**src/rtl/ntt_sdf_ctrl.sv**
```systemverilog
// Sequencing controller for a single-path delay-feedback NTT stage chain.
// Loads N coefficients, flushes the pipeline, collects N results, then clears the chain.
//
// state   | meaning
// --------+------------------------------------------------------------
// S_IDLE  | waiting for cfg_valid; mode bits may be latched
// S_LOAD  | N cycles feeding coefficients into the chain
// S_FLUSH | feeding zeros until the last result leaves the chain
// S_CLEAR | one-cycle synchronous clear of the stage chain
module ntt_sdf_ctrl #(
    parameter int LOGN     = 4,
    parameter int LOGQ     = 32,
    parameter int PIPE_LAT = 20
) (
    input  logic            clk,
    input  logic            rst,
    input  logic            cfg_valid,
    output logic            cfg_ready,
    input  logic            cfg_intt,
    input  logic            cfg_btf_gs,
    input  logic            in_valid,
    output logic            in_ready,
    input  logic [LOGQ-1:0] in_data,
    output logic            pipe_start,
    output logic            pipe_rst,
    output logic            pipe_intt,
    output logic            pipe_btf_gs,
    output logic [LOGQ-1:0] pipe_in,
    input  logic [LOGQ-1:0] pipe_out,
    output logic            out_valid,
    output logic [LOGQ-1:0] out_data,
    output logic            done,
    output logic            err_underrun
);

    localparam int N  = 1 << LOGN;
    localparam int TW = $clog2(N + PIPE_LAT + 1);
    localparam logic [TW-1:0] T_LOAD_END  = TW'(N - 1);
    localparam logic [TW-1:0] T_OUT_FIRST = TW'(PIPE_LAT);
    localparam logic [TW-1:0] T_OUT_LAST  = TW'(PIPE_LAT + N - 1);

    typedef enum logic [1:0] {S_IDLE, S_LOAD, S_FLUSH, S_CLEAR} state_t;

    state_t        state, state_nxt;
    logic [TW-1:0] t;
    logic          cfg_acc;
    logic          busy;
    logic          out_win;

    assign cfg_acc = (state == S_IDLE) && cfg_valid;
    assign busy    = (state == S_LOAD) || (state == S_FLUSH);
    // Result window: pipe_out carries the j-th result at t = PIPE_LAT + j.
    assign out_win = busy && (t >= T_OUT_FIRST) && (t <= T_OUT_LAST);

    always_comb begin
        state_nxt  = state;
        cfg_ready  = 1'b0;
        in_ready   = 1'b0;
        pipe_start = 1'b0;
        pipe_rst   = 1'b0;
        pipe_in    = '0;
        case (state)
            S_IDLE: begin
                cfg_ready = 1'b1;
                if (cfg_valid) state_nxt = S_LOAD;
            end
            S_LOAD: begin
                in_ready   = 1'b1;
                pipe_start = 1'b1;
                if (in_valid) pipe_in = in_data;
                if (t == T_LOAD_END) state_nxt = S_FLUSH;
            end
            S_FLUSH: begin
                pipe_start = 1'b1;
                if (t == T_OUT_LAST) state_nxt = S_CLEAR;
            end
            S_CLEAR: begin
                pipe_rst  = 1'b1;
                state_nxt = S_IDLE;
            end
            default: state_nxt = S_IDLE;
        endcase
        // Reset also clears the chain during the reset cycle itself.
        if (rst) begin
            cfg_ready  = 1'b0;
            in_ready   = 1'b0;
            pipe_start = 1'b0;
            pipe_in    = '0;
            pipe_rst   = 1'b1;
        end
    end

    always_ff @(posedge clk) begin
        if (rst) begin
            state        <= S_IDLE;
            t            <= '0;
            out_valid    <= 1'b0;
            out_data     <= '0;
            done         <= 1'b0;
            err_underrun <= 1'b0;
            pipe_intt    <= 1'b0;
            pipe_btf_gs  <= 1'b0;
        end else begin
            state     <= state_nxt;
            out_valid <= out_win;
            done      <= out_win && (t == T_OUT_LAST);
            if (out_win) out_data <= pipe_out;
            if (cfg_acc) begin
                t            <= '0;
                err_underrun <= 1'b0;
                pipe_intt    <= cfg_intt;
                pipe_btf_gs  <= cfg_btf_gs;
            end else if (busy && (t != T_OUT_LAST)) begin
                t <= t + 1'b1;
            end
            if ((state == S_LOAD) && !in_valid) err_underrun <= 1'b1;
        end
    end

endmodule

```
**config.mk**
```make
export PLATFORM = asap7
export DESIGN_NAME = ntt_sdf_ctrl
export DESIGN_NICKNAME = d
export VERILOG_FILES = /design/src/rtl/ntt_sdf_ctrl.sv
export SDC_FILE = /design/constraint.sdc
export NUM_CORES = 1
export LEC_CHECK = 0
export ABC_CLOCK_PERIOD_IN_PS = 250
export BUFFER_PORTS_ARGS = -buffer_cell BUFx2_ASAP7_75t_R
export CAP_MARGIN = 20
export CORE_ASPECT_RATIO = 1.2
export CORE_MARGIN = 0.5
export CORE_UTILIZATION = 50
export CORNER = BC
export DETAILED_ROUTE_END_ITERATION = 10
export PLACE_DENSITY = 0.93
export SLEW_MARGIN = 20
export SYNTH_ARGS = -nofsm -noshare
export SYNTH_HDL_FRONTEND = slang
export SYNTH_SLANG_ARGS = --single-unit
```
**constraint.sdc**
```tcl
# times in ps, capacitances in fF
create_clock -name clk -period 250 [get_ports clk]
set_input_delay 0 -clock clk [delete_from_list [all_inputs] [get_ports clk]]
set_output_delay 0 -clock clk [all_outputs]
set_load 1 [all_outputs]
```
==> impl_results.md, run 1 <==
- Setup bufs post-CTS: 0
- Count of state elements after synthesis: 45
- Max Slew Vio Count: 0
- Clock-pin slew on the worst setup and hold paths: approximately 32 ps
- Total die area: approximately 83 sq um
- Iter 0 DRT Violations: between 60 and 70
- Total CTS buffers: 5
- Final period util: 0.911
- First-pass GRT wire length: 1390 microns
- Critical setup path kind: register to output pin
- Gpl congestion: around 0.51
- Post-Synthesis Cells: approximately 250
- Synth top area cells: DFFHQNx1, OA22x2, AND3x1
- Leakage: 32.5 nW
- Share of layout cells above drive strength 1: 0.612
- Root Driver: BUFx2
- Fin crit period: approximately 230 ps
- Fillers: approximately 260
- Sum of negative setup slack: 0 ps
- Cell Area, Synth: about 33 sq um
- Pwr/cell area: about 10000 nW/um^2
- CP endpoint kind: output pin
- # resized after CTS: 0
- IO Port Bufs: between 100 and 150
- Endpoints failing hold: 0
- Post-synth top area share: 0.398
- Syn avg cell area: 0.130 sq um
- WL final: 893 microns
- Clk buf depth: 2
- First-pass DRT Iterations: 4
- Status: complete, no violations
- Row count: 32
- Worst endpoint data arrival time: ~230 ps
- Via count: approximately 3200
- Overall die width: between 8 and 9 microns
- Average wire per standard cell: around 1.6 microns
- Primary FF master, synth: DFFHQNx1
- N_diodes: 0
- Max Freq: between 4000 and 5000 MHz
- Net Count, Synth: 323
- GR Overflow Total: 0
- Vias/cell: between 5 and 6
- DRC Markers: 0
- H-tree Lvls: 2
- Detail Placement HPWL: roughly 540 microns
- Leading area contributor after synthesis: DFFHQNx1
- Post-DRT Antenna Nets: 0
- Critical path launch point type: register
- GRT Util Overall: 0.131
- Clock Latency Late Sink: 41 ps
- Peak VDD IR: ~5.1 mV
- CTS tree: done
- RSZ-0062 raised after global routing: no
- Number of distinct library cells after synthesis: 32
- Register area share after synthesis: 0.398
- I/O pin cnt: 143
- Vias in the first global route: approximately 3200
- Worst slew pin tran: about 94 ps
- Die height: ~10 microns
- Req. time, crit path: between 200 and 300 ps
- Max-cap violations: 0
- Skew final: roughly 3.7 ps
- Setup slack after layout: between 20 and 25 ps
- Core footprint: 63.5 sq um
- Asr flop ratio synth: 0
- Largest net degree at the start of global routing: 35
- Syn. warnings: 1
- Layout Nets: around 550
- Pre-CTS setup slack: between 50 and 60 ps
- Area delta synth->final: 53.5%
- Initial cell density of the core: 0.520
- Setup Viol. Count Final: 0
- Crit-path max FO: 34
- Tightest Hold Check Type: input pin to register
- Slew HR: 0.707
- Clk sinks: 45
## cell usage in the layout (no fill, tap or decap)
cell type	netlist	layout
NAND3x1	1	1
OR3x1	3	3
INVx3	0	1
XNOR2x1	2	2
INVx6	0	1
BUFx2	11	241
AOI211x1	1	1
AO221x1	3	3
AND2x4	1	1
OR2x2	3	3
OAI21x1	1	1
AOI21x1	2	2
AO32x1	1	1
OA22x2	28	28
OA21x2	1	1
AO221x2	1	1
OA31x2	1	1
OR4x1	1	1
NAND2x2	1	1
AND3x1	41	41
AND5x1	1	1
OR3x2	1	1
AND2x2	2	2
AO21x1	2	2
NAND3x2	1	1
BUFx3	3	4
OR5x1	2	2
DFFHQNx1	45	45
INVx1	43	43
OA211x2	6	6
NAND2x1	6	6
NOR2x1	31	31
## kinds of logic after synthesis
kind of cell	Yosys count	synth area share
AO/OA/AOI/OAI	47	0.197
XOR/XNOR	2	0.0106
buffers and inverters	64	0.127
flip-flops	45	0.398
AND/OR/NAND/NOR	95	0.267
## per-stage QoR
step                 util  power, W  cells  hold WS [ps]  cell area, sq um
floorplan               -  0.000321    253          5.55              33.0
global placement    0.682  0.000351    442          17.0              43.3
detailed placement  0.682  0.000352    442          17.2              43.3
CTS                 0.798  0.000491    543         0.437              50.7
global route        0.798  0.000503    543         0.995              50.7
finish              0.798  0.000494    543          1.47              50.7
## per-layer routing
| metal | track usage | vias up | wire length [microns] | share of wire |
|---|---|---|---|---|
| M7 | 0 | - | 0 | 0 |
| M6 | 0 | 0 | 0 | 0 |
| M4 | 0.0400 | 49 | 114 | 0.13 |
| M1 | - | 1291 | - | - |
| M2 | 0.241 | 1622 | 256 | 0.29 |
| M3 | 0.308 | 234 | 489 | 0.55 |
| M5 | 0.0358 | 0 | 32 | 0.036 |
## synthesized netlist by cell type, types with 2 or more instances
cell,instances
AND2x2,2
AND3x1,41
AO21x1,2
AO221x1,3
AOI21x1,2
BUFx12f,2
BUFx2,11
BUFx3,3
BUFx6f,5
DFFHQNx1,45
INVx1,43
NAND2x1,6
NOR2x1,31
OA211x2,6
OA22x2,28
OR2x2,3
OR3x1,3
OR5x1,2
XNOR2x1,2
## state kept, by name, summed over array words and instances (netlist names)
name	flops
out_data	32
done	1
state	2
pipe_intt	1
err_underrun	1
t	6
out_valid	1
pipe_btf_gs	1
## timing repair
action / CTS / global route
hold buffers: 94 / 0
endpoints found under the hold margin: 37 / 0
endpoints found under the setup margin: 0 / 0
## layout make-up
cell class                      instances  area [sq um]  share of cell area
Multi-Input combinational cell        144          15.7               0.310
Clock inverter                          2         0.190             0.00374
Sequential cell                        45          13.1               0.259
Timing Repair Buffer                  240          17.6               0.346
Clock buffer                            5         0.365             0.00719
Tap cell                               64          1.87              0.0368
Inverter                               43          1.88              0.0371
## worst paths after layout
kind / startpoint / end / slack [ps] / cells after the start
min: cfg_valid / state[0] / 1 / 4
max reg2reg: state[0] / out_data[15] / 36 / 5
max: state[0] / pipe_in[13] / 22 / 5
min reg2reg: t[1] / t[1] / 49 / 2
## where the power goes
| part | switching [W] | internal (W) |
|---|---|---|
| registers | 0.00000275 | 0.000273 |
| clock network | 0.0000949 | 0.0000339 |
| logic | 0.0000376 | 0.0000520 |
| total | 0.000135 | 0.000359 |
## critical path: stages, from the launching register on
cell and delay [ps]:
DFFHQNx1 61, INVx1 26, AND3x1 22, BUFx3 32, AND3x1 25, BUFx2 15
Power figures use the tool's default switching activity.
==> run 2: changes to the inputs <==
HOLD_SLACK_MARGIN = 3.0   (was default)
MAX_ROUTING_LAYER = M5   (was default)
==> impl_results.md, run 2 (same netlist as run 1, synthesis figures left out) <==
- Root Driver: BUFx2
- Peak VDD IR: between 3 and 4 mV
- Finished layout cell area: around 51 sq um
- Gpl congestion: around 0.57
- Vias/cell: around 6
- GR Overflow Total: 0
- Reg-to-reg startpoint: state[0]
- CTS tree: done
- Total die area: about 83 sq um
- Max Slew Vio Count: 0
- # resized after CTS: 0
- Clk buf depth: 2
- First-pass DRT Iterations: 4
- Clock Latency Late Sink: 41 ps
- FF-to-FF End: out_data[14]
- Crit-path max FO: 34
- Most frequent cells in the layout: BUFx2, DFFHQNx1, INVx1, AND3x1, NOR2x1
- Worst slew pin tran: around 97 ps
- Die height: 9.90 microns
- Sum of negative setup slack: 0 ps
- Req. time, crit path: approximately 250 ps
- Skew final: approximately 4 ps
- R2R Setup Slk: roughly 35 ps
- Number of instances in the placed design: about 440
- CP startpoint: state[0]
- Leakage: about 33 nW
- Tightest Hold Check Type: input pin to register
- CP endpoint kind: output pin
- Overall die width: 8.42 microns
- Core footprint: ~63 sq um
- Worst endpoint data arrival time: 226 ps
- End of the worst hold path: out_data[22]
- Share of layout cells above drive strength 1: 0.613
- Setup Viol. Count Final: 0
- Clk sinks: 45
- Fin crit period: about 230 ps
- Fillers: ~240
- Largest net degree at the start of global routing: 35
- First-pass GRT wire length: between 1000 and 1500 microns
- Max-cap violations: 0
- Hold Path Origin: pipe_out[22]
- Hold Path Cell Cnt: 4
- Tot Pwr: 0.000561 W
- Iter 0 DRT Violations: between 50 and 60
- Critical path launch point type: register
- Area after DPL: about 43 sq um
- Average wire per standard cell: about 1.7 microns
- H-tree Lvls: 2
- Detail Placement HPWL: approximately 550 microns
- Max Freq: about 4400 MHz
- Via count: around 3300
- Slew HR: 0.696
- Layout Nets: 550
- Commonest non-fill, non-tap cell in the layout: BUFx2
- Total CTS buffers: 5
- Critical setup path kind: register to output pin
- Row count: 32
- Pwr/cell area: approximately 11000 nW/um^2
- Post-DRT Antenna Nets: 0
- GRT Util Overall: 0.170
- Final Core Density: 0.810
- Endpoints failing hold: 0
- Fin cells: 545
- N_diodes: 0
- Status: complete, no violations
- RSZ-0062 raised after global routing: no
- Clock-pin slew on the worst setup and hold paths: between 30 and 40 ps
- Vias in the first global route: between 3000 and 4000
- Max FFs per register: 32
- WL final: 902 microns
- DRC Markers: 0
- Area delta synth->final: 55.8%
- Final period util: 0.904
- Number of cells on the worst reg-to-reg path: 5
- Initial cell density of the core: 0.520
- Biggest regs: out_data (32), t (6), state (2)
- Reg with most FFs: out_data
- I/O pin cnt: between 100 and 150
- IO Port Bufs: about 140
==> run 2: changes by cell type in the layout (fill, tap and decap cells not counted) <==
cell          delta
INVx6            -1
BUFx24           +1
INVx3            -1
BUFx4f           +1
BUFx2            +1
CKINVDCx5p33     +1
==> run 2: per-layer routing <==
layer  up-vias  GRT usage  routed length [microns]
M7           -          -                        0
M4          56     0.0333                      115
M3         268      0.303                      484
M2        1634      0.245                      261
M5           0     0.0460                       40
M6           0          -                        0
M1        1295          -                        -
==> run 2: worst max-delay path, cell delays in order, from the launching register on <==
cell,delay (ps)
DFFHQNx1,61
INVx1,26
AND3x1,22
BUFx3,33
AND3x1,23
BUFx2,15
==> run 2: cell type report <==
cell class / count / area, sq um / share of cell area
repair buffers: 241 / 17.6 / 0.343
multi-input cells: 144 / 15.7 / 0.305
clock buffers: 7 / 0.919 / 0.0179
well taps: 64 / 1.87 / 0.0363
inverters: 43 / 1.88 / 0.0366
flip-flops and latches: 45 / 13.1 / 0.255
clock inverters: 1 / 0.321 / 0.00624
==> run 2: per-stage QoR <==
step,setup WS (ps),hold slack [ps]
CTS,25.8,3.69
finish,24.0,3.95
detailed placement,54.5,17.1
global route,16.9,3.51
global placement,57.5,17.0
floorplan,74.3,5.55
==> run 2: timing repair <==
action                                 in CTS  in global routing
endpoints found under the hold margin      40                  1
hold buffers                               94                  1
setup buffers                               0                  0
==> run 2: how the worst max path moves through the flow <==
| stage | to | slack, ps | cells past startpoint |
|---|---|---|---|
| final | pipe_in[12] | 24 | 5 |
| after global routing | pipe_in[12] | 17 | 5 |
| after CTS | pipe_in[12] | 26 | 5 |
| after detailed placement | out_data[12] | 54 | 4 |
| after global placement | out_data[16] | 58 | 4 |
| after floorplan | out_data[10] | 74 | 6 |
==> run 2: power breakdown <==
group,internal [W],leakage (nW),switching (W)
registers,0.000273,7.41,0.00000275
logic,0.0000522,24.8,0.0000380
clock network,0.0000946,0.855,0.000100
==> run 3: changes to the inputs <==
GPL_TIMING_DRIVEN = 0   (was default)
==> impl_results.md, run 3 (same netlist as run 1, synthesis figures left out) <==
- Via count: between 3000 and 4000
- Fillers: between 200 and 250
- Max FFs per register: 32
- Commonest non-fill, non-tap cell in the layout: BUFx2
- Setup Viol. Count Final: 0
- Vias/cell: around 5.8
- Row count: 32
- Req. time, crit path: approximately 250 ps
- Worst endpoint data arrival time: roughly 220 ps
- Skew final: around 4.1 ps
- Die height: roughly 9.9 microns
- Area delta synth->final: 60.3%
- Worst slew pin tran: about 45 ps
- Largest net degree at the start of global routing: 15
- Gpl congestion: 0.570
- First-pass GRT wire length: 1420 microns
- Crit-path max FO: 10
- Tot Pwr: approximately 0.00050 W
- First-pass DRT Iterations: 3
- Status: complete, no violations
- WL final: between 900 and 1000 microns
- Average wire per standard cell: about 1.6 microns
- Clock Latency Late Sink: 41 ps
- Root Driver: BUFx2
- Biggest regs: out_data (32), t (6), state (2)
- Total CTS buffers: 5
- Peak VDD IR: around 3.3 mV
- Layout Nets: 569
- RSZ-0062 raised after global routing: no
- Pwr/cell area: about 9500 nW/um^2
- DRC Markers: 0
- Reg with most FFs: out_data
- H-tree Lvls: 2
- Post-DRT Antenna Nets: 0
- Most frequent cells in the layout: BUFx2, DFFHQNx1, INVx1, AND3x1, NOR2x1
- Final Core Density: 0.834
- Share of layout cells above drive strength 1: 0.628
- Final period util: 0.874
- Vias in the first global route: about 3400
- Critical path launch point type: register
- Total die area: about 83 sq um
- Multi-input logic area: between 15 and 20 sq um
- Setup bufs post-CTS: 0
- I/O pin cnt: 143
- Pre-CTS setup slack: around 67 ps
- Overall die width: between 8 and 9 microns
- Iter 0 DRT Violations: 65
- Sum of negative setup slack: 0 ps
- GRT Util Overall: 0.174
- Fin cells: 564
- Detail Placement HPWL: approximately 600 microns
- Max Slew Vio Count: 0
- GR Overflow Total: 0
- CTS tree: done
- Core footprint: between 60 and 70 sq um
- Clock-pin slew on the worst setup and hold paths: between 30 and 40 ps
- Endpoints failing hold: 0
- Slew HR: 0.861
- Max-cap violations: 0
- Number of instances in the placed design: ~460
- IO Port Bufs: between 100 and 150
- Clk sinks: 45
- Setup slack after layout: about 32 ps
- Max Freq: between 4000 and 5000 MHz
- Reg area: ~13 sq um
- Tightest Hold Check Type: input pin to register
- Initial cell density of the core: 0.520
- Fin crit period: between 200 and 250 ps
- N_diodes: 0
- Clk buf depth: 2
- Leakage: roughly 36 nW
- CP endpoint kind: output pin
- Critical setup path kind: register to output pin
## run 3: critical path, stage by stage, from the launching register on
cell	delay [ps]
DFFHQNx1	39
BUFx3	21
INVx1	17
AND3x1	34
BUFx2	29
AND3x1	21
BUFx2	14
## run 3: final cells by class
cell class | count | share of cell area
timing repair buffer | 239 | 0.329
multi-input combinational | 144 | 0.297
sequential | 45 | 0.248
buffer | 21 | 0.0438
inverter | 43 | 0.0355
tap | 64 | 0.0353
clock buffer | 6 | 0.00827
clock inverter | 2 | 0.00331
## run 3: timing repair
action,4_1_cts,5_1_grt
resized for setup,0,0
hold endpoints to repair,44,0
hold buffers,98,0
## run 3: layer usage
metal  vias to the layer above  global-route usage  routed length [microns]  share of wire
M3                         222               0.314                      502           0.54
M5                           0              0.0430                       36          0.039
M4                          48              0.0359                      112           0.12
M6                           0                   -                        0              0
M7                           -                   -                        0              0
M1                        1333                   -                        -              -
M2                        1653               0.247                      271           0.29
## run 3: per-stage QoR
step	hold WS (ps)	instance area (sq um)
final	4.96	52.9
after global routing	3.79	52.9
after CTS	4.59	52.9
after detailed placement	17.2	45.2
after global placement	17.0	45.2
after floorplan	5.55	33.0
## run 3: path summary, 6_finish.rpt
kind,start,to,slack (ps),cells after the start
worst max-delay path,state[0],pipe_in[12],32,6
worst min-delay path,cfg_btf_gs,pipe_btf_gs,5,4
worst max register to register,t[3],out_data[12],54,7
worst min register to register,t[2],t[2],49,2
## run 3: report_power, final
group | total [W] | switching, W | leakage, nW | internal, W
sequential | 0.000274 | 0.00000146 | 7.41 | 0.000273
combinational | 0.0000976 | 0.0000409 | 27.8 | 0.0000566
clock | 0.000133 | 0.0000946 | 0.391 | 0.0000383
